This run uses the ASAP7 PDK with modified .lib files. The gates' delay, capacitance and power values were changed, so the results differ from those of the original ASAP7. The other PDK files (.lef, .gds, wire RC) are unchanged.

$ cat src/rtl/tf_stage_pkg.sv
// Shared types and helpers for msdsl model-output stages.
package tf_stage_pkg;

  typedef enum logic {EMPTY, HELD} out_state_e;

  // A sum of 2^log2_dec signed width-bit samples needs log2_dec guard bits.
  function automatic int acc_width(input int width, input int log2_dec);
    return width + log2_dec;
  endfunction

  // Window mean with round-half-toward-+inf: (s + 2^(k-1)) >>> k.
  function automatic logic signed [63:0] round_mean(input logic signed [63:0] s,
                                                     input int log2_dec);
    return (s + (64'sd1 <<< (log2_dec - 1))) >>> log2_dec;
  endfunction

endpackage

$ cat src/rtl/tf_out_skid.sv
// One-entry valid/ready holding register; a push that finds it full and not
// draining is dropped and latches a sticky drop flag.
module tf_out_skid
  import tf_stage_pkg::*;
#(
  parameter int W = 25
) (
  input  logic         clk,
  input  logic         rst,
  input  logic         push_i,
  input  logic [W-1:0] data_i,
  input  logic         ready_i,
  output logic         valid_o,
  output logic [W-1:0] data_o,
  output logic         drop_o
);

  out_state_e   state_q, state_d;
  logic [W-1:0] data_q, data_d;
  logic         drop_q, drop_d;

  always_ff @(posedge clk or negedge rst) begin
    if (!rst) begin
      state_q <= EMPTY;
      data_q  <= '0;
      drop_q  <= 1'b0;
    end else begin
      state_q <= state_d;
      data_q  <= data_d;
      drop_q  <= drop_d;
    end
  end

  always_comb begin
    state_d = state_q;
    data_d  = data_q;
    drop_d  = drop_q;
    case (state_q)
      EMPTY: if (push_i) begin
        state_d = HELD;
        data_d  = data_i;
      end
      HELD: begin
        if (ready_i) begin
          // Consume and refill on the same edge keeps the entry occupied.
          if (push_i) data_d = data_i;
          else        state_d = EMPTY;
        end else if (push_i) begin
          drop_d = 1'b1;
        end
      end
      default: state_d = EMPTY;
    endcase
  end

  assign valid_o = (state_q == HELD);
  assign data_o  = data_q;
  assign drop_o  = drop_q;

endmodule

$ cat src/rtl/tf_out_decimator.sv
// Averages non-overlapping windows of 2^LOG2_DEC model-output samples and
// hands the rounded mean to a one-entry valid/ready output register.
module tf_out_decimator
  import tf_stage_pkg::*;
#(
  parameter int WIDTH    = 25,
  parameter int EXPONENT = -16,
  parameter int LOG2_DEC = 3
) (
  input  logic                clk,
  input  logic                rst,
  input  logic [WIDTH-1:0]    in_data,
  input  logic                in_valid,
  output logic [WIDTH-1:0]    out_data,
  output logic                out_valid,
  input  logic                out_ready,
  output logic                overflow,
  output logic [LOG2_DEC-1:0] win_count
);

  localparam int AW = acc_width(WIDTH, LOG2_DEC);
  // Input and output share one fixed-point format, so no rescaling is needed.
  localparam int unused_exponent = EXPONENT;

  logic signed [AW-1:0]    acc_q, acc_d;
  logic [LOG2_DEC-1:0]     cnt_q, cnt_d;
  logic signed [AW-1:0]    sample_ext, sum;
  logic signed [63:0]      sum_wide, mean_wide;
  logic [WIDTH-1:0]        mean;
  logic                    win_done;
  logic                    unused_mean_hi;

  assign sample_ext = {{LOG2_DEC{in_data[WIDTH-1]}}, in_data};
  assign sum        = acc_q + sample_ext;
  assign win_done   = in_valid && (&cnt_q);
  assign sum_wide   = 64'(sum);
  assign mean_wide  = round_mean(sum_wide, LOG2_DEC);
  assign mean       = mean_wide[WIDTH-1:0];
  assign unused_mean_hi = ^mean_wide[63:WIDTH];

  always_comb begin
    acc_d = acc_q;
    cnt_d = cnt_q;
    if (in_valid) begin
      cnt_d = cnt_q + LOG2_DEC'(1);
      acc_d = win_done ? '0 : sum;
    end
  end

  always_ff @(posedge clk or negedge rst) begin
    if (!rst) begin
      acc_q <= '0;
      cnt_q <= '0;
    end else begin
      acc_q <= acc_d;
      cnt_q <= cnt_d;
    end
  end

  tf_out_skid #(.W(WIDTH)) u_skid (
    .clk     (clk),
    .rst     (rst),
    .push_i  (win_done),
    .data_i  (mean),
    .ready_i (out_ready),
    .valid_o (out_valid),
    .data_o  (out_data),
    .drop_o  (overflow)
  );

  assign win_count = cnt_q;

endmodule

$ cat config.mk
export PLATFORM = asap7
export DESIGN_NAME = tf_out_decimator
export DESIGN_NICKNAME = d
export VERILOG_FILES = /design/src/rtl/tf_stage_pkg.sv /design/src/rtl/tf_out_skid.sv /design/src/rtl/tf_out_decimator.sv
export SDC_FILE = /design/constraint.sdc
export NUM_CORES = 1
export LEC_CHECK = 0
export ABC_AREA = 1
export BUFFER_PORTS_ARGS = -buffer_cell BUFx2_ASAP7_75t_R
export CORE_UTILIZATION = 30
export CORNER = WC
export DETAILED_ROUTE_END_ITERATION = 8
export SLEW_MARGIN = 10
export SYNTH_ARGS = -nofsm -noshare
export SYNTH_HDL_FRONTEND = slang
export SYNTH_HIERARCHICAL = 1
export SYNTH_MINIMUM_KEEP_SIZE = 0
export SYNTH_SLANG_ARGS = --single-unit
export WC_NLDM_LIB_FILES = /design/modified/asap7sc7p5t_AO_RVT_SS_nldm_211120.lib /design/modified/asap7sc7p5t_INVBUF_RVT_SS_nldm_220122.lib /design/modified/asap7sc7p5t_OA_RVT_SS_nldm_211120.lib /design/modified/asap7sc7p5t_SIMPLE_RVT_SS_nldm_211120.lib /design/modified/asap7sc7p5t_SEQ_RVT_SS_nldm_220123.lib
$ cat constraint.sdc
# times in ps, capacitances in fF
create_clock -name clk -period 562 [get_ports clk]
set_clock_uncertainty 5 [all_clocks]
set_input_delay 112.4 -clock clk [delete_from_list [all_inputs] [get_ports clk]]
set_output_delay 112.4 -clock clk [all_outputs]
set_load 1 [all_outputs]
$ cat asap7_excerpts/config.mk
# From asap7/config.mk (excerpt)
# A value set with ?= is a default, which the design's own settings replace.
export DONT_USE_CELLS          = *x1p*_ASAP7* *xp*_ASAP7*
export DONT_USE_CELLS          += SDF* ICG*
export IO_PLACER_H             ?= M4
export IO_PLACER_V             ?= M5
export MIN_ROUTING_LAYER       ?= M2
export MIN_CLK_ROUTING_LAYER   ?= M4
export MAX_ROUTING_LAYER       ?= M7
$ cat asap7_excerpts/tech.lef
# From asap7/lef/asap7_tech_1x_201209.lef (excerpt)
LAYER M2
  TYPE ROUTING ;
  DIRECTION HORIZONTAL ;
  WIDTH 0.018 ;
  PITCH 0.045 0.036 ;
END M2
LAYER M3
  TYPE ROUTING ;
  DIRECTION VERTICAL ;
  PITCH 0.036 ;
  WIDTH 0.018 ;
END M3
LAYER M4
  TYPE ROUTING ;
  DIRECTION HORIZONTAL ;
  PITCH 0.048 ;
  WIDTH 0.024 ;
END M4
LAYER M5
  TYPE ROUTING ;
  DIRECTION VERTICAL ;
  PITCH 0.048 ;
  WIDTH 0.024 ;
END M5
LAYER M6
  TYPE ROUTING ;
  DIRECTION HORIZONTAL ;
  PITCH 0.064 ;
  WIDTH 0.032 ;
END M6
LAYER M7
  TYPE ROUTING ;
  DIRECTION VERTICAL ;
  PITCH 0.064 ;
  WIDTH 0.032 ;
  TYPE ROUTING ;
  DIRECTION VERTICAL ;
END M7
# From asap7/lef/asap7sc7p5t_28_R_1x_220121a.lef (excerpt)
SITE asap7sc7p5t
  CLASS CORE ;
  SIZE 0.054 BY 0.270 ;
END asap7sc7p5t
$ cat asap7_excerpts/setRC.tcl
# From asap7/setRC.tcl (excerpt)
# kohm/um and fF/um, for estimates until the routed wires are extracted.
set_layer_rc -layer M2 -resistance 4.62311E-02 -capacitance 1.84542E-01
set_layer_rc -layer M3 -resistance 3.63251E-02 -capacitance 1.53955E-01
set_layer_rc -layer M4 -resistance 2.03083E-02 -capacitance 1.89434E-01
set_layer_rc -layer M5 -resistance 1.93005E-02 -capacitance 1.71593E-01
set_layer_rc -layer M6 -resistance 1.18619E-02 -capacitance 1.76146E-01
set_layer_rc -layer M7 -resistance 1.25311E-02 -capacitance 1.47030E-01
set_wire_rc -signal -resistance 3.23151E-02 -capacitance 1.73323E-01
set_wire_rc -clock -resistance 5.13971E-02 -capacitance 1.44549E-01
$ cat asap7_excerpts/modified/cells.lib
/* modified .lib: these are not the original PDK's values */
/* An excerpt, not the whole library; the values are the modified ones that the flow read. Cells:
   for some kinds of gate, the type with the most instances after synthesis (run 1). It also covers
   part of the worst setup path after layout (run 1). Some of that path's arcs have their delay
   table, with only the index points near the path's slews and loads. Where several tables fit an
   arc's edges, the slowest sets its delay; tables that set no delay on this path are left out. The
   other tables are samples, cut to their first index points. Units and nominal conditions, the same
   in each file, are given once. Everything else is left out. */
/* /design/modified/asap7sc7p5t_AO_RVT_SS_nldm_211120.lib (modified) */
library (asap7sc7p5t_AO_RVT_SS_nldm_211120) {
  delay_model : table_lookup;
  capacitive_load_unit (1,ff);
  leakage_power_unit : "1pW";
  time_unit : "1ps";
  voltage_unit : "1V";
  nom_voltage : 0.63;
  lu_table_template (delay_template_7x7_x1) {
    variable_1 : input_net_transition;
    variable_2 : total_output_net_capacitance;
  }
  cell (AO22x1_ASAP7_75t_R) {
    area : 0.13122;
    leakage_power () {
      value : 1359.11;
    }
    pin (Y) {
      direction : output;
      function : "(A1 * A2) + (B1 * B2)";
      max_capacitance : 46.08;
    }
    pin (A1) {
      direction : input;
      capacitance : 0.40995;
      rise_capacitance : 0.40995;
      fall_capacitance : 0.4083;
    }
    pin (A2) {
      direction : input;
      capacitance : 0.449201;
      rise_capacitance : 0.446399;
      fall_capacitance : 0.449201;
    }
    pin (B1) {
      direction : input;
      capacitance : 0.436376;
      rise_capacitance : 0.436376;
      fall_capacitance : 0.430731;
    }
    pin (B2) {
      direction : input;
      capacitance : 0.46655;
      rise_capacitance : 0.46655;
      fall_capacitance : 0.466334;
    }
  }
  cell (AOI21x1_ASAP7_75t_R) {
    area : 0.11664;
    pin (Y) {
      direction : output;
      function : "(!A1 * !B) + (!A2 * !B)";
      max_capacitance : 23.04;
      timing () {
        related_pin : "A1";
        timing_sense : negative_unate;
        timing_type : combinational;
        cell_fall (delay_template_7x7_x1) {
          index_1 ("40, 80, 160");
          index_2 ("0.72, 1.44, 2.88");
          values ( \
            "17.227, 20.789, 26.7343", \
            "22.7096, 27.641, 35.6633", \
            "30.1987, 36.7843, 47.7251" \
          );
        }
      }
    }
    pin (A1) {
      direction : input;
      capacitance : 1.21475;
      rise_capacitance : 1.20456;
      fall_capacitance : 1.21475;
    }
    pin (A2) {
      direction : input;
      capacitance : 1.04472;
      rise_capacitance : 1.04472;
      fall_capacitance : 1.04206;
    }
    pin (B) {
      direction : input;
      capacitance : 1.25829;
      rise_capacitance : 1.25829;
      fall_capacitance : 1.2558;
    }
  }
}
/* /design/modified/asap7sc7p5t_INVBUF_RVT_SS_nldm_220122.lib (modified) */
library (asap7sc7p5t_INVBUF_RVT_SS_nldm_211120) {
  lu_table_template (delay_template_7x7_x1) {
    variable_1 : input_net_transition;
    variable_2 : total_output_net_capacitance;
  }
  power_lut_template (power_template_7x7_x1) {
    variable_1 : input_transition_time;
    variable_2 : total_output_net_capacitance;
  }
  cell (BUFx2_ASAP7_75t_R) {
    area : 0.0729;
    leakage_power () {
      value : 2093.35;
    }
    pin (Y) {
      direction : output;
      function : "A";
      max_capacitance : 92.16;
      timing () {
        related_pin : "A";
        timing_sense : positive_unate;
        timing_type : combinational;
        cell_rise (delay_template_7x7_x1) {
          index_1 ("5, 10");
          index_2 ("1.44, 2.88");
          values ( \
            "23.6749, 28.8137", \
            "25.5151, 30.6768" \
          );
        }
      }
    }
    pin (A) {
      direction : input;
      capacitance : 0.643255;
      rise_capacitance : 0.643255;
      fall_capacitance : 0.643096;
    }
  }
  cell (INVx1_ASAP7_75t_R) {
    area : 0.04374;
    leakage_power () {
      value : 693.015;
    }
    pin (Y) {
      direction : output;
      function : "!A";
      max_capacitance : 46.08;
      internal_power () {
        related_pin : "A";
        rise_power (power_template_7x7_x1) {
          index_1 ("5, 10, 20");
          index_2 ("0.72, 1.44");
          values ( \
            "0.0776615, 0.0788604", \
            "0.0754415, 0.0771503", \
            "0.0728977, 0.0740791" \
          );
        }
      }
    }
    pin (A) {
      direction : input;
      capacitance : 0.671369;
      rise_capacitance : 0.671369;
      fall_capacitance : 0.67061;
    }
  }
  cell (INVx2_ASAP7_75t_R) {
    area : 0.05832;
    pin (Y) {
      direction : output;
      function : "!A";
      max_capacitance : 92.16;
      timing () {
        related_pin : "A";
        timing_sense : negative_unate;
        timing_type : combinational;
        cell_rise (delay_template_7x7_x1) {
          index_1 ("5, 10, 20");
          index_2 ("1.44, 2.88, 5.76");
          values ( \
            "5.17767, 7.80035, 13.0042", \
            "6.1283, 8.79234, 13.9916", \
            "8.0808, 10.8577, 16.0545" \
          );
        }
      }
    }
    pin (A) {
      direction : input;
      capacitance : 1.28686;
      rise_capacitance : 1.28686;
      fall_capacitance : 1.28487;
    }
  }
}
/* /design/modified/asap7sc7p5t_OA_RVT_SS_nldm_211120.lib (modified) */
library (asap7sc7p5t_OA_RVT_SS_nldm_211120) {
  lu_table_template (delay_template_7x7_x1) {
    variable_1 : input_net_transition;
    variable_2 : total_output_net_capacitance;
  }
  cell (OAI22x1_ASAP7_75t_R) {
    area : 0.1458;
    leakage_power () {
      value : 2409.13;
    }
    pin (Y) {
      direction : output;
      function : "(!A1 * !A2) + (!B1 * !B2)";
      max_capacitance : 46.08;
      timing () {
        related_pin : "A1";
        timing_sense : negative_unate;
        timing_type : combinational;
        cell_rise (delay_template_7x7_x1) {
          index_1 ("5, 10, 20");
          index_2 ("0.72, 1.44");
          values ( \
            "16.3424, 21.3997", \
            "17.6087, 22.7211", \
            "20.1063, 25.1937" \
          );
        }
      }
    }
    pin (A1) {
      direction : input;
      capacitance : 1.26256;
      rise_capacitance : 1.25248;
      fall_capacitance : 1.26256;
    }
    pin (A2) {
      direction : input;
      capacitance : 1.43973;
      rise_capacitance : 1.43973;
      fall_capacitance : 1.43716;
    }
    pin (B1) {
      direction : input;
      capacitance : 1.15222;
      rise_capacitance : 1.15222;
      fall_capacitance : 1.14901;
    }
    pin (B2) {
      direction : input;
      capacitance : 1.32924;
      rise_capacitance : 1.32924;
      fall_capacitance : 1.31511;
    }
  }
}
/* /design/modified/asap7sc7p5t_SIMPLE_RVT_SS_nldm_211120.lib (modified) */
library (asap7sc7p5t_SIMPLE_RVT_SS_nldm_211120) {
  lu_table_template (delay_template_7x7_x1) {
    variable_1 : input_net_transition;
    variable_2 : total_output_net_capacitance;
  }
  power_lut_template (power_template_7x7_x1) {
    variable_1 : input_transition_time;
    variable_2 : total_output_net_capacitance;
  }
  cell (AND2x2_ASAP7_75t_R) {
    area : 0.08748;
    leakage_power () {
      value : 2484.31;
    }
    pin (Y) {
      direction : output;
      function : "(A * B)";
      max_capacitance : 92.16;
      timing () {
        related_pin : "A";
        timing_sense : positive_unate;
        timing_type : combinational;
        cell_rise (delay_template_7x7_x1) {
          index_1 ("5, 10");
          index_2 ("1.44, 2.88");
          values ( \
            "20.1154, 24.1488", \
            "21.1291, 25.1605" \
          );
        }
      }
    }
    pin (A) {
      direction : input;
      capacitance : 0.50567;
      rise_capacitance : 0.50567;
      fall_capacitance : 0.493984;
    }
    pin (B) {
      direction : input;
      capacitance : 0.554138;
      rise_capacitance : 0.553573;
      fall_capacitance : 0.554138;
    }
  }
  cell (MAJx2_ASAP7_75t_R) {
    area : 0.13122;
    leakage_power () {
      value : 3632.38;
    }
    pin (Y) {
      direction : output;
      function : "(A * B) + (A * C) + (B * C)";
      max_capacitance : 92.16;
      timing () {
        related_pin : "A";
        timing_sense : positive_unate;
        timing_type : combinational;
        cell_rise (delay_template_7x7_x1) {
          index_1 ("5, 10");
          index_2 ("1.44, 2.88, 5.76");
          values ( \
            "18.7089, 22.1837, 28.2011", \
            "19.6089, 23.074, 29.0987" \
          );
        }
      }
    }
    pin (A) {
      direction : input;
      capacitance : 0.605909;
      rise_capacitance : 0.605597;
      fall_capacitance : 0.605909;
    }
    pin (B) {
      direction : input;
      capacitance : 1.14039;
      rise_capacitance : 1.13123;
      fall_capacitance : 1.14039;
    }
    pin (C) {
      direction : input;
      capacitance : 0.962057;
      rise_capacitance : 0.962057;
      fall_capacitance : 0.960196;
    }
  }
  cell (NAND2x1_ASAP7_75t_R) {
    area : 0.08748;
    leakage_power () {
      value : 948.507;
    }
    pin (Y) {
      direction : output;
      function : "(!A) + (!B)";
      max_capacitance : 46.08;
      timing () {
        related_pin : "A";
        timing_sense : negative_unate;
        timing_type : combinational;
        cell_fall (delay_template_7x7_x1) {
          index_1 ("10, 20, 40, 80");
          index_2 ("0.72, 1.44, 2.88");
          values ( \
            "6.97868, 8.84999, 12.5375", \
            "8.51597, 10.5017, 14.2138", \
            "10.6293, 13.0091, 17.2314", \
            "13.5289, 16.6726, 21.855" \
          );
        }
      }
      internal_power () {
        related_pin : "B";
        rise_power (power_template_7x7_x1) {
          index_1 ("5, 10, 20");
          index_2 ("0.72, 1.44, 2.88");
          values ( \
            "0.178059, 0.183629, 0.18768", \
            "0.170746, 0.17772, 0.18255", \
            "0.165068, 0.168829, 0.175871" \
          );
        }
      }
    }
    pin (A) {
      direction : input;
      capacitance : 1.00814;
      rise_capacitance : 1.00814;
      fall_capacitance : 0.972738;
    }
    pin (B) {
      direction : input;
      capacitance : 1.00764;
      rise_capacitance : 1.00754;
      fall_capacitance : 1.00764;
    }
  }
  cell (NOR2x1_ASAP7_75t_R) {
    area : 0.08748;
    leakage_power () {
      value : 1095.55;
    }
    pin (Y) {
      direction : output;
      function : "(!A * !B)";
      max_capacitance : 46.08;
    }
    pin (A) {
      direction : input;
      capacitance : 1.16585;
      rise_capacitance : 1.13223;
      fall_capacitance : 1.16585;
    }
    pin (B) {
      direction : input;
      capacitance : 1.18501;
      rise_capacitance : 1.18501;
      fall_capacitance : 1.18287;
    }
  }
  cell (NOR2x2_ASAP7_75t_R) {
    area : 0.1458;
    pin (Y) {
      direction : output;
      function : "(!A * !B)";
      max_capacitance : 92.16;
      timing () {
        related_pin : "B";
        timing_sense : negative_unate;
        timing_type : combinational;
        cell_rise (delay_template_7x7_x1) {
          index_1 ("20, 40");
          index_2 ("1.44, 2.88, 5.76");
          values ( \
            "13.8428, 17.8286, 25.5794", \
            "17.2164, 22.4737, 30.8303" \
          );
        }
      }
    }
    pin (A) {
      direction : input;
      capacitance : 2.24456;
      rise_capacitance : 2.18059;
      fall_capacitance : 2.24456;
    }
    pin (B) {
      direction : input;
      capacitance : 2.38975;
      rise_capacitance : 2.38975;
      fall_capacitance : 2.38663;
    }
  }
  cell (OR2x2_ASAP7_75t_R) {
    area : 0.08748;
    leakage_power () {
      value : 1349.9;
    }
    pin (Y) {
      direction : output;
      function : "(A) + (B)";
      max_capacitance : 92.16;
      timing () {
        related_pin : "A";
        timing_sense : positive_unate;
        timing_type : combinational;
        cell_rise (delay_template_7x7_x1) {
          index_1 ("5, 10");
          index_2 ("1.44, 2.88, 5.76");
          values ( \
            "17.7581, 21.3703, 27.908", \
            "19.0401, 22.6488, 29.2071" \
          );
        }
      }
    }
    pin (A) {
      direction : input;
      capacitance : 0.619675;
      rise_capacitance : 0.608682;
      fall_capacitance : 0.619675;
    }
    pin (B) {
      direction : input;
      capacitance : 0.637736;
      rise_capacitance : 0.637736;
      fall_capacitance : 0.636418;
    }
  }
  cell (TIEHIx1_ASAP7_75t_R) {
    area : 0.04374;
    leakage_power () {
      value : 1.50093;
    }
    pin (H) {
      direction : output;
      function : "1";
    }
  }
  cell (XNOR2x1_ASAP7_75t_R) {
    area : 0.17496;
    pin (Y) {
      direction : output;
      function : "(A * B) + (!A * !B)";
      max_capacitance : 46.08;
      timing () {
        related_pin : "A";
        timing_sense : negative_unate;
        timing_type : combinational;
        when : "!B";
        cell_rise (delay_template_7x7_x1) {
          index_1 ("40, 80, 160");
          index_2 ("2.88, 5.76, 11.52");
          values ( \
            "29.5966, 43.5427, 70.8205", \
            "38.3067, 53.4026, 80.5583", \
            "49.9605, 69.5657, 100.32" \
          );
        }
      }
    }
    pin (A) {
      direction : input;
      capacitance : 1.62993;
      rise_capacitance : 1.61595;
      fall_capacitance : 1.62993;
    }
    pin (B) {
      direction : input;
      capacitance : 1.64025;
      rise_capacitance : 1.63351;
      fall_capacitance : 1.64025;
    }
  }
  cell (XNOR2x2_ASAP7_75t_R) {
    area : 0.16038;
    leakage_power () {
      value : 2492.77;
    }
    pin (Y) {
      direction : output;
      function : "(A * B) + (!A * !B)";
      max_capacitance : 92.16;
    }
    pin (A) {
      direction : input;
      capacitance : 1.05556;
      rise_capacitance : 1.05461;
      fall_capacitance : 1.05556;
    }
    pin (B) {
      direction : input;
      capacitance : 1.00479;
      rise_capacitance : 1.00479;
      fall_capacitance : 0.905168;
    }
  }
}
/* /design/modified/asap7sc7p5t_SEQ_RVT_SS_nldm_220123.lib (modified) */
library (asap7sc7p5t_SEQ_RVT_SS_nldm_220123) {
  lu_table_template (delay_template_7x7) {
    variable_1 : input_net_transition;
    variable_2 : total_output_net_capacitance;
  }
  power_lut_template (passive_power_template_7x1) {
    variable_1 : input_transition_time;
  }
  cell (DFFASRHQNx1_ASAP7_75t_R) {
    area : 0.37908;
    leakage_power () {
      value : 5926.5;
    }
    pin (QN) {
      direction : output;
      function : "IQN";
      max_capacitance : 46.08;
      timing () {
        related_pin : "CLK";
        timing_sense : non_unate;
        timing_type : rising_edge;
        cell_fall (delay_template_7x7) {
          index_1 ("20, 40");
          index_2 ("1.44, 2.88, 5.76");
          values ( \
            "94.2774, 108.339, 128.678", \
            "101.113, 115.184, 135.509" \
          );
        }
      }
    }
    pin (CLK) {
      direction : input;
      capacitance : 0.420963;
      rise_capacitance : 0.420963;
      fall_capacitance : 0.420394;
      internal_power () {
        when : "(!D * !RESETN * !SETN * !QN)";
        rise_power (passive_power_template_7x1) {
          index_1 ("5, 10, 20");
          values ( \
            "0.220759, 0.219124, 0.216534" \
          );
        }
      }
    }
    pin (D) {
      direction : input;
      capacitance : 0.511977;
      rise_capacitance : 0.511977;
      fall_capacitance : 0.506042;
    }
    pin (RESETN) {
      direction : input;
      capacitance : 0.682904;
      rise_capacitance : 0.682904;
      fall_capacitance : 0.680034;
    }
    pin (SETN) {
      direction : input;
      capacitance : 0.995618;
      rise_capacitance : 0.995618;
      fall_capacitance : 0.995123;
    }
    ff (IQN,IQNN) {
      clear : "!SETN";
      clocked_on : "CLK";
      next_state : "!D";
      preset : "!RESETN";
    }
  }
}
(results with the modified .lib)
======== Use of the excerpt's cells after synthesis (run 1) ========
instances and area
  library cell                   count  area (um2)
  NAND2x1                        213    18.633
  INVx1                          168    7.348
  DFFASRHQNx1                    58     21.987
  NOR2x1                         25     2.187
  AND2x2                         24     2.100
  AO22x1                         23     3.018
  INVx2                          23     1.341
  AOI21x1                        22     2.566
  MAJx2                          16     2.100
  XNOR2x2                        15     2.406
  XNOR2x1                        9      1.575
  BUFx2                          5      0.364
  NOR2x2                         4      0.583
  OAI22x1                        4      0.583
  OR2x2                          3      0.262
  TIEHIx1                        2      0.087
  types not in the excerpt (16)  212    32.178
  total                          826    99.319

======== Cell delays on the worst setup path of the routed design (run 1) ========
With extracted wires. A load is pins plus wire; the timer also models wire resistance, so a delay can differ from the table's value at that load.
start of the path
  path kind ............................... reg2reg
  clock arrival at the launching flip-flop .. 93.2 ps
arcs
  library cell  arc      transitions  wire delay to the input (ps)  input slew (ps)  fanout  output load (fF)  cell delay (ps)
  DFFASRHQNx1   CLK->QN  rise->fall   0.0                           34.3             3       4.14              121.8
  XNOR2x1       A->Y     fall->rise   0.6                           74.1             4       5.61              50.9
  NAND2x1       A->Y     rise->fall   0.5                           74.5             2       2.85              20.9
  NOR2x1        B->Y     fall->rise   0.4                           23.3             3       3.82              31.1
  AOI21x1       A1->Y    rise->fall   0.3                           52.3             1       1.05              20.7
  NAND2x1       A->Y     fall->rise   0.1                           21.9             2       3.30              21.8
  NAND2x1       B->Y     rise->fall   0.7                           34.1             2       2.69              15.8
  NAND2x1       B->Y     fall->rise   0.3                           19.9             1       1.16              11.8
  NAND2x1       B->Y     rise->fall   0.1                           17.1             1       1.07              8.4
  NAND2x1       B->Y     fall->rise   0.1                           9.4              5       7.13              31.3
  NAND2x1       B->Y     rise->fall   1.6                           67.9             1       2.43              19.8
  NOR2x2        B->Y     fall->rise   0.2                           23.5             4       4.61              23.2
  NAND2x1       A->Y     rise->fall   0.4                           34.8             1       1.31              11.9
  INVx2         A->Y     fall->rise   0.0                           11.5             2       3.34              9.8
  NAND3x1       C->Y     rise->fall   0.1                           15.4             1       2.01              12.1
  NAND2x2       A->Y     fall->rise   0.2                           16.7             1       1.26              10.6
  NAND3x1       C->Y     rise->fall   0.1                           11.6             1       1.94              11.4
  NAND2x2       A->Y     fall->rise   0.1                           29.5             1       0.57              11.8
end of the path
  arrival ................................. 544.4 ps
  required time ........................... 621.3 ps
  slack ................................... 76.9 ps

(results with the modified .lib)
==> results of run 1 <==
synth_stat cells, types with 2 or more instances:
library cell / n
AND2x2: 24
AO21x1: 6
AO22x1: 23
AOI21x1: 22
BUFx12f: 2
BUFx2: 5
BUFx3: 2
BUFx5: 2
DFFASRHQNx1: 58
INVx1: 168
INVx2: 23
INVx3: 3
MAJx2: 16
NAND2x1: 213
NAND2x2: 100
NAND3x1: 67
NAND3x2: 7
NOR2x1: 25
NOR2x2: 4
OAI21x1: 4
OAI22x1: 4
OR2x2: 3
OR3x1: 3
TIEHIx1: 2
XNOR2x1: 9
XNOR2x2: 15
XOR2x2: 11
worst register-to-register path, delay by kind of cell (launching register included):
family | cells | stage delay (ps)
AO/OA/AOI/OAI | 1 | 21
AND/OR/NAND/NOR | 14 | 247
buffers and inverters | 1 | 10
flip-flops | 1 | 122
XOR/XNOR | 1 | 52
flip-flops by register name, indices dropped and copies added (netlist names):
name and count:
acc_q 28, u_skid/data_o 25, win_count 3, u_skid/drop_o 1
u_skid/valid_o 1
per-stage QoR:
stage,cell area [um^2],util,hold WS (ps)
after floorplan,102,-,74.4
after global placement,109,0.332,74.3
after detailed placement,109,0.332,74.6
after CTS,110,0.336,46.3
after global routing,110,0.336,45.2
final,110,0.336,50.2
layer usage:
layer,vias up,wire length (um)
M1,2609,-
M2,3448,797
M3,172,867
M4,39,120
M5,0,45
M6,0,0
M7,-,0
power by group through the flow:
stage	logic [mW]	clock network (mW)	registers [mW]
5_1_grt	0.855	0.0655	0.204
3_3_place_gp	0.814	0	0.203
4_1_cts	0.819	0.0624	0.201
6_report	0.811	0.0598	0.201
3_5_place_dp	0.819	0	0.203
2_1_floorplan	0.731	0	0.200
cell type report:
cell class,instances,area [um^2]
multi-input combinational,559,66.8
clock inverter,4,0.277
timing repair buffer,63,4.71
clock buffer,12,1.17
sequential,58,22.0
tap,134,3.91
inverter,195,9.00
tie,58,2.54
fill,1643,218
cell families after synthesis:
| family | share of synthesized area |
|---|---|
| simple gates | 0.518 |
| flops | 0.221 |
| other cells | 0.000881 |
| buf+inv | 0.105 |
| xor+xnor | 0.0578 |
| fa+ha+maj | 0.0232 |
| compound gates | 0.0731 |
worst paths after layout:
check	from	endpoint	slack (ps)
max in group asynchronous	rst	u_skid/data_o[4]	363
min	out_ready	u_skid/valid_o	50
min in group asynchronous	rst	u_skid/data_o[5]	53
min reg2reg	u_skid/data_o[19]	u_skid/data_o[19]	73
max reg2reg	acc_q[10]	u_skid/data_o[23]	77
max	acc_q[10]	u_skid/data_o[23]	77
==> metrics.md, run 1 <==
| Metric | Value |
|---|---|
| Status | `finished clean` |
| Core area | `328 um^2` |
| Pint | `about 0.48 mW` |
| CP Data Arrival Time | `between 500 and 600 ps` |
| PostCTS Resize Cnt | `0` |
| Vias in the first global route | `6028` |
| Primary FF master, synth | `DFFASRHQNx1` |
| CP Cell Sequence | `XNOR2x1 -> NAND2x1 -> NOR2x1 -> AOI21x1 -> NAND2x1 -> NAND2x1 -> NAND2x1 -> NAND2x1 -> NAND2x1 -> NAND2x1 -> NOR2x2 -> NAND2x1 -> INVx2 -> NAND3x1 -> NAND2x2 -> NAND3x1 -> NAND2x2` |
| Synth area leaders | `DFFASRHQNx1 22%, NAND2x1 19%, NAND2x2 15%` |
| IO Pins | `59` |
| RSZ-0062 raised after global routing | `no` |
| GRT Resource Usage Total | `0.0572` |
| Share of cells above drive strength 1 | `0.302` |
| Gr ovfl total | `0` |
| Most frequent cells in the layout | `213 x NAND2x1, 168 x INVx1, 100 x NAND2x2` |
| Final cell count without fillers | `between 1000 and 1500` |
| Grt peak-use layer | `M2` |
| CTS tree | `built` |
| Slowest stage delay, CP | `between 100 and 150 ps` |
| FP Rows | `between 60 and 70` |
| Leading cell type in the layout, fill and taps excluded | `NAND2x1` |
| Die height | `20.2 um` |
| Grt M3 use | `0.111` |
| GRT M4 Usage | `0.0198` |
| Setup violations, final | `0` |
| Register share of total power | `0.188` |
| Peak VDD IR | `1.97 mV` |
| Switching Fraction | `0.552` |
| Delay-heaviest family, CP | `simple AND/OR/NAND/NOR gates` |
| DR vias/cell | `between 5 and 6` |
| Inst Count DP | `about 1100` |
| Hold Path Class | `input port to flop` |
| Setup TNS | `0 ps` |
| Syn_area_per_cell | `between 0.1 and 0.15 um^2` |
| Reg clk slew, reported paths | `34 ps` |
| DR pass1 iterations | `4` |
| Max-slew violation count | `0` |
| Wire length per cell | `~1.7 um` |
| Slowest cell on the critical path | `DFFASRHQNx1` |
| Critical Path RT | `around 620 ps` |
| WP buf/inv | `1` |
| Worst skew pair latency | `~94 ps` |
| H-tree depth | `3` |
| DP HPWL | `1.55 mm` |
| Worst path most repeated cell | `NAND2x1` |
| Final wirelength | `about 1.8 mm` |
| Worst-margin pin slew | `~240 ps` |
| DP Worst Slack | `around 46 ps` |
| Synth Register Bits | `58` |
| Hold Crit Depth | `4` |
| GP Congestion | `about 0.56` |
| Crit path depth | `17` |
| Max_slew headroom | `0.254` |
| Combinational Power Share | `0.757` |
| Setup Crit Path Kind | `flop to flop` |
| M2 usage | `0.136` |
| Starting DRC count in detailed routing | `135` |
| P_leak | `approximately 940 nW` |
| Cell count after synthesis | `~830` |
| Post-CTS setup buffers | `0` |
| Die width | `around 20 um` |
| Root buffer cell | `BUFx4` |
| Max_cap viols | `0` |
| Synth-to-layout area growth | `11.1%` |
| # DRC | `0` |
| Hold buffers post-CTS | `0` |
| Synth top area share | `0.221` |
| Register area share after synthesis | `0.221` |
| Final period util | `0.863` |
| Final hold vios | `0` |
| Initial Utilization | `0.303` |
| Via count | `6268` |
| Worst-case reg-to-reg path depth | `17` |
| Netlist cell types | `32` |
| Cts bufs inserted | `9` |
| Antenna-violating nets left | `0` |
| Slack of the critical path | `76.9 ps` |
| First-pass GRT wire length | `around 3.0 mm` |
| Clk sink count | `a little under 60` |
| Clock Tree Buf Depth | `2` |
| Crit path launch type | `flop` |
| Tmin final | `about 490 ps` |
| Max Fclk | `approximately 2100 MHz` |
| Synth async-reset ratio | `1.00` |
| Synthesized area | `just under 100 um^2` |
| Nets | `slightly below 1000` |
| Largest net degree at the start of global routing | `approximately 50` |
| PD cells | `~9700 mW/mm^2` |
| CP Max Fanout | `5` |
| Cell accounting for the most synthesized area | `DFFASRHQNx1` |
| Crit end category | `flop` |
| Power share of the clock group | `0.056` |
| Inserted Diodes | `0` |
| Ys Warns | `33` |
| Die Area | `between 400 and 500 um^2` |
| Psw | `approximately 0.59 mW` |
| Total power | `1.07 mW` |
| Number of port buffers | `58` |
(Power assumes the default switching activity.)
==> inputs of run 2 (changes only) <==
- clock period: 562 -> 431 ps (I/O delays scaled with it)
(results with the modified .lib)
==> run 2 against run 1 <==
  * The run now ends with negative setup slack unresolved
  * Critical path depth increased by 2
  * Clock power is 31% higher
  * Fmax increased by 5.2%
  * Routed wire length rose by 7.3%
  * Clock-buffer cell count is 2 lower
  * Register-to-register slack worse by 110 ps
  * Flip-flop and latch count is the same
  * Non-clock buffer count up 120
  * Hold slack worse by 33 ps
  * Cell area rose by 9.3%
  * Sequential power up 26%
  * Total power up 44%
  * Largest cell class unchanged
  * Highest routed layer unchanged
==> metrics.md, run 2 (synthesized netlist as in run 1, its figures left out) <==
| Metric | Value |
|---|---|
| Setup violations, final | `19 (+19)` |
| DP HPWL | `1.65 mm (+6.5%)` |
| Reg clk slew, reported paths | `33 ps (about the same)` |
| RSZ-0062 raised after global routing | `yes` |
| Critical Path RT | `490 ps (-132 ps)` |
| GP Congestion | `0.555 (-0.14%)` |
| Max Fclk | `2170 MHz (+5.2%)` |
| Setup Crit Path Kind | `flop to flop` |
| Number of port buffers | `58 (unchanged)` |
| IO Pins | `59 (unchanged)` |
| Wire length per cell | `1.63 um (-3.4%)` |
| Starting DRC count in detailed routing | `80 (-41%)` |
| Crit end category | `flop` |
| Cts bufs inserted | `9 (unchanged)` |
| Leading cell type in the layout, fill and taps excluded | `NAND2x1` |
| Largest net degree at the start of global routing | `35 (-31%)` |
| Inst Count DP | `1174 (+10%)` |
| Gr ovfl total | `0 (unchanged)` |
| Most frequent cells in the layout | `208 x NAND2x1, 161 x INVx1, 157 x BUFx2` |
| Initial Utilization | `0.303 (unchanged)` |
| Final hold vios | `0 (unchanged)` |
| Worst-margin pin slew | `169 ps (-69.4 ps)` |
| Max_cap viols | `0 (unchanged)` |
| Status | `complete, but fails checks` |
| Nets | `1094 (+12%)` |
| Final wirelength | `1.96 mm (+7.3%)` |
| Hold Path Class | `input port to flop` |
| Slowest cell on the critical path | `DFFASRHQNx1` |
| Via count | `6783 (+8.2%)` |
| Core area | `328 um^2 (unchanged)` |
| First-pass GRT wire length | `3.19 mm (+7.3%)` |
| Largest Register | `acc_q` |
| Area post-placement | `117 um^2 (+7.6%)` |
| Share of cells above drive strength 1 | `0.394 (+0.0918)` |
| Final period util | `1.07 (+0.207)` |
| Slowest stage delay, CP | `115 ps (-7 ps)` |
| H-tree depth | `3 (unchanged)` |
| Worst skew pair latency | `94 ps (about the same)` |
| Die height | `20.2 um (unchanged)` |
| Max_slew headroom | `0.471 (+0.217)` |
| Root buffer cell | `BUFx4` |
| CP Max Fanout | `5 (unchanged)` |
| CTS tree | `built` |
| Vias in the first global route | `6581 (+9.2%)` |
| CP Data Arrival Time | `520 ps (-24 ps)` |
| Die Area | `408 um^2 (unchanged)` |
| Clk sink count | `58 (unchanged)` |
| DP Worst Slack | `-44.2 ps (-89.8 ps)` |
| Slack of the critical path | `-30.3 ps (-107 ps)` |
| Final cell count without fillers | `1202 (+11%)` |
| Post-route cell area | `121 um^2 (+9.3%)` |
| Antenna-violating nets left | `0 (unchanged)` |
| # DRC | `0 (unchanged)` |
| Die width | `20.2 um (unchanged)` |
| FP Rows | `67 (unchanged)` |
| Max FFs per register | `28 (unchanged)` |
| Inserted Diodes | `0 (unchanged)` |
| Worst path most repeated cell | `NAND2x2` |
| Synth-to-layout area growth | `21.5%` |
| Peak VDD IR | `2.94 mV (+49%)` |
| GRT Resource Usage Total | `0.0613 (+0.00405)` |
| Failing checks | `negative setup slack` |
| DR pass1 iterations | `4 (unchanged)` |
| Max-slew violation count | `0 (unchanged)` |
| Tmin final | `461 ps (-23.8 ps)` |
| Clock Tree Buf Depth | `2 (unchanged)` |
| DR vias/cell | `5.64 (-2.5%)` |
| Crit path launch type | `flop` |
| P_leak | `1130 nW (+20%)` |
| PD cells | `12800 mW/mm^2 (+31%)` |
| Worst hold margin | `17.3 ps (-32.9 ps)` |
| CP Cell Sequence | `BUFx3 -> MAJx2 -> INVx2 -> AOI21x1 -> NAND2x2 -> NAND2x2 -> NAND2x2 -> NAND2x2 -> NAND2x1 -> NAND2x1 -> NAND2x2 -> NAND2x2 -> NOR2x2 -> NAND2x2 -> NOR2x1 -> NAND2x1 -> NAND2x2 -> NAND3x1 -> NAND2x2` |
-- run 2: final cells by class --
type / count / area [um^2]
Fill cell: 1691 / 208
Inverter: 195 / 9.16
Tap cell: 134 / 3.91
Timing Repair Buffer: 183 / 14.3
Clock inverter: 5 / 0.350
Multi-Input combinational cell: 559 / 67.4
Tie cell: 58 / 2.54
Clock buffer: 10 / 1.01
Sequential cell: 58 / 22.0
-- run 2: worst paths after layout --
| path | from | end | slack, ps | cells past startpoint |
|---|---|---|---|---|
| worst max-delay path | acc_q[3] | u_skid/data_o[22] | -30 | 19 |
| worst min-delay path | in_valid | acc_q[1] | 17 | 2 |
| worst max register to register | acc_q[3] | u_skid/data_o[22] | -30 | 19 |
| worst min register to register | u_skid/data_o[18] | u_skid/data_o[18] | 74 | 3 |
| max in group asynchronous | rst | acc_q[0] | 284 | 3 |
| min in group asynchronous | rst | u_skid/data_o[2] | 18 | 2 |
-- run 2: routing by layer --
| metal | track usage | vias up | wire [um] |
|---|---|---|---|
| M7 | 0 | - | 0 |
| M1 | - | 2849 | - |
| M4 | 0.0180 | 34 | 140 |
| M3 | 0.120 | 210 | 933 |
| M2 | 0.146 | 3690 | 839 |
| M6 | 0 | 0 | 0 |
| M5 | 0.0152 | 0 | 51 |
-- run 2: timing repair --
| item | in CTS | in global routing |
|---|---|---|
| hold buffers | 1 | 0 |
| setup buffers | 7 | 6 |
| pin swaps | 53 | 32 |
| endpoints found under the hold margin | 20 | 0 |
| resized for setup | 19 | 8 |
| endpoints found under the setup margin | 19 | 24 |
-- run 2: critical path: cells and delay by family (launching register included) --
| kind | cells | cell delay, ps |
|---|---|---|
| compound gates | 1 | 19 |
| fa+ha+maj | 1 | 31 |
| buf+inv | 2 | 50 |
| flops | 1 | 115 |
| simple gates | 15 | 206 |
-- run 2: stage by stage --
step | power, mW | util | setup TNS (ps)
floorplan | 1.22 | - | -46.4
global placement | 1.42 | 0.357 | -513
detailed placement | 1.43 | 0.357 | -586
CTS | 1.53 | 0.365 | -398
global route | 1.62 | 0.368 | -759
finish | 1.54 | 0.368 | -376
-- run 2: report_power, final --
group          switching (mW)  total, mW  leakage, nW  internal, mW
clock network          0.0542     0.0786         22.9        0.0244
registers              0.0435      0.254          196         0.210
logic                   0.731       1.21          915         0.475
==> inputs of run 3 (changes only) <==
- SKIP_LAST_GASP: default -> 1
(results with the modified .lib)
==> run 3 against run 2 <==
  * The flow still finishes with violations (negative setup slack)
  * Cell count unchanged
  * Combinational power about the same
  * Largest power group unchanged
  * Largest cell class unchanged
  * Core utilization about the same
  * First-iteration DRC count up 14%
==> metrics.md, run 3 (synthesized netlist as in run 1, its figures left out) <==
| Metric | Value |
|---|---|
| Worst skew pair latency | `94 ps (about the same)` |
| DR pass1 iterations | `4 (unchanged)` |
| CP Data Arrival Time | `523 ps (+3 ps)` |
| Die Area | `408 um^2 (unchanged)` |
| M2 Wirelength | `838 um (-0.12%)` |
| Max-slew violation count | `0 (unchanged)` |
| Root buffer cell | `BUFx4` |
| Clock Tree Buf Depth | `2 (unchanged)` |
| Share of cells above drive strength 1 | `0.394 (unchanged)` |
| Clk sink count | `58 (unchanged)` |
| Switching Fraction | `0.538 (about the same)` |
| Nets | `1094 (unchanged)` |
| Combinational Power Share | `0.784 (about the same)` |
| Area post-placement | `117 um^2 (unchanged)` |
| Setup violations, final | `18 (-1)` |
| Slack of the critical path | `-30.6 ps (-0.268 ps)` |
| Inst Count DP | `1174 (unchanged)` |
| Power share of the clock group | `0.051 (about the same)` |
| Most frequent cells in the layout | `208 x NAND2x1, 161 x INVx1, 158 x BUFx2` |
| Inserted Diodes | `0 (unchanged)` |
| Antenna-violating nets left | `0 (unchanged)` |
| Peak VDD IR | `2.96 mV (+0.60%)` |
| Vias in the first global route | `6577 (-0.061%)` |
| Setup Crit Path Kind | `flop to flop` |
| Die width | `20.2 um (unchanged)` |
| Reg clk slew, reported paths | `33 ps (about the same)` |
| Synth-to-layout area growth | `21.5% (about the same)` |
| GRT Resource Usage Total | `0.0613 (unchanged)` |
| H-tree depth | `3 (unchanged)` |
| IO Pins | `59 (unchanged)` |
| First-pass GRT wire length | `3.19 mm (unchanged)` |
| GP Congestion | `0.555 (unchanged)` |
| DR vias/cell | `5.61 (-0.65%)` |
| Number of port buffers | `58 (unchanged)` |
| Crit path launch type | `flop` |
| Critical Path RT | `492 ps (+2 ps)` |
| PD cells | `12800 mW/mm^2 (about the same)` |
| Via count | `6739 (-0.65%)` |
| Status | `complete, but fails checks` |
| Total power | `1.54 mW (about the same)` |
| Worst-margin pin slew | `169 ps (-0.838 ps)` |
| Final cell count without fillers | `1202 (unchanged)` |
| RSZ-0062 raised after global routing | `yes` |
| DP HPWL | `1.65 mm (unchanged)` |
| Setup TNS | `-363 ps (+13.0 ps)` |
| Largest net degree at the start of global routing | `35 (unchanged)` |
| Psw | `0.829 mW (about the same)` |
| FP Rows | `67 (unchanged)` |
| DP Worst Slack | `-44.2 ps (unchanged)` |
| Leading cell type in the layout, fill and taps excluded | `NAND2x1` |
| Max FFs per register | `28 (unchanged)` |
| P_leak | `1130 nW (-0.32%)` |
| Min-delay src | `in_valid` |
| Largest Register | `acc_q` |
| CP Max Fanout | `6 (+1)` |
| Max_slew headroom | `0.473 (+0.00262)` |
| Post-route cell area | `121 um^2 (about the same)` |
| # DRC | `0 (unchanged)` |
| CTS tree | `built` |
| Top routing layer in use | `M5` |
| Cts bufs inserted | `9 (unchanged)` |
| Fillcell total | `1689 (-0.12%)` |
| Gr ovfl total | `0 (unchanged)` |
| Initial Utilization | `0.303 (unchanged)` |
| Starting DRC count in detailed routing | `91 (+14%)` |
| Crit end category | `flop` |
| Worst hold margin | `17.3 ps (-0.00320 ps)` |
| Tmin final | `462 ps (+0.268 ps)` |
| Final design utilization | `0.368 (about the same)` |
| Wire length per cell | `1.63 um (-0.10%)` |
| Max_cap viols | `0 (unchanged)` |
| M3 Routed Length | `926 um (-0.75%)` |
| Core area | `328 um^2 (unchanged)` |
| Max Fclk | `2170 MHz (about the same)` |
| Final hold vios | `0 (unchanged)` |
| Register share of total power | `0.165 (about the same)` |
| Failing checks | `negative setup slack` |
| Crit path from | `acc_q[2]` |
| Final period util | `1.07 (about the same)` |
| Pint | `0.711 mW (about the same)` |
| Wire length on M4 | `145 um (+3.6%)` |
| Hold Path Class | `input port to flop` |
| Final wirelength | `1.96 mm (-0.10%)` |
| R2r startpoint | `acc_q[2]` |
| Die height | `20.2 um (unchanged)` |
run 3: cell count changes in the layout (fill, tap and decap cells not counted):
cell / change
BUFx2: +1
BUFx4f: -1
run 3: worst max-delay path: stages (launching register included):
cell,delay [ps]
DFFASRHQNx1,116
INVx2,19
NAND2x2,14
BUFx2,32
NAND3x1,12
NAND2x1,10
NAND3x1,11
NAND2x1,12
NAND3x1,18
INVx2,11
NAND3x2,15
INVx2,11
NAND3x2,17
INVx4,12
NAND3x2,16
INVx4,15
NAND3x2,20
INVx2,10
NAND2x1,12
NAND2x1,12
NAND2x2,9
NAND3x1,9
NAND2x1,10
run 3: metal layers:
| metal | track usage | up-vias |
|---|---|---|
| M6 | 0 | 0 |
| M7 | 0 | - |
| M5 | 0.0152 | 0 |
| M4 | 0.0180 | 33 |
| M2 | 0.146 | 3645 |
| M1 | - | 2849 |
| M3 | 0.120 | 212 |
run 3: cell type report:
class / instances / area [um^2] / share of cell area
Clock inverter: 5 / 0.350 / 0.00290
Sequential cell: 58 / 22.0 / 0.182
Tap cell: 134 / 3.91 / 0.0324
Tie cell: 58 / 2.54 / 0.0210
Inverter: 195 / 9.16 / 0.0759
Multi-Input combinational cell: 559 / 67.4 / 0.559
Clock buffer: 10 / 1.01 / 0.00834
Timing Repair Buffer: 183 / 14.3 / 0.118
run 3: power groups by stage:
stage               registers [mW]  clock network, mW  logic, mW
global route                 0.258             0.0866       1.27
detailed placement           0.257                  0       1.17
CTS                          0.254             0.0826       1.20
finish                       0.254             0.0785       1.21
floorplan                    0.261                  0      0.957
global placement             0.257                  0       1.17
run 3: worst paths after layout:
kind / end / slack (ps) / cells after the start
setup / recovery: u_skid/data_o[21] / -31 / 22
hold / removal: acc_q[1] / 17 / 2
setup reg to reg: u_skid/data_o[21] / -31 / 22
hold reg to reg: u_skid/data_o[18] / 74 / 3
max in group asynchronous: acc_q[0] / 282 / 3
min in group asynchronous: u_skid/data_o[2] / 20 / 2
run 3: repair_timing:
item	in CTS	in global routing
hold endpoints to repair	20	0
resized for setup	18	8
pin swaps	53	26
setup endpoints to repair	19	24
hold buffers	1	0
setup buffers	7	6
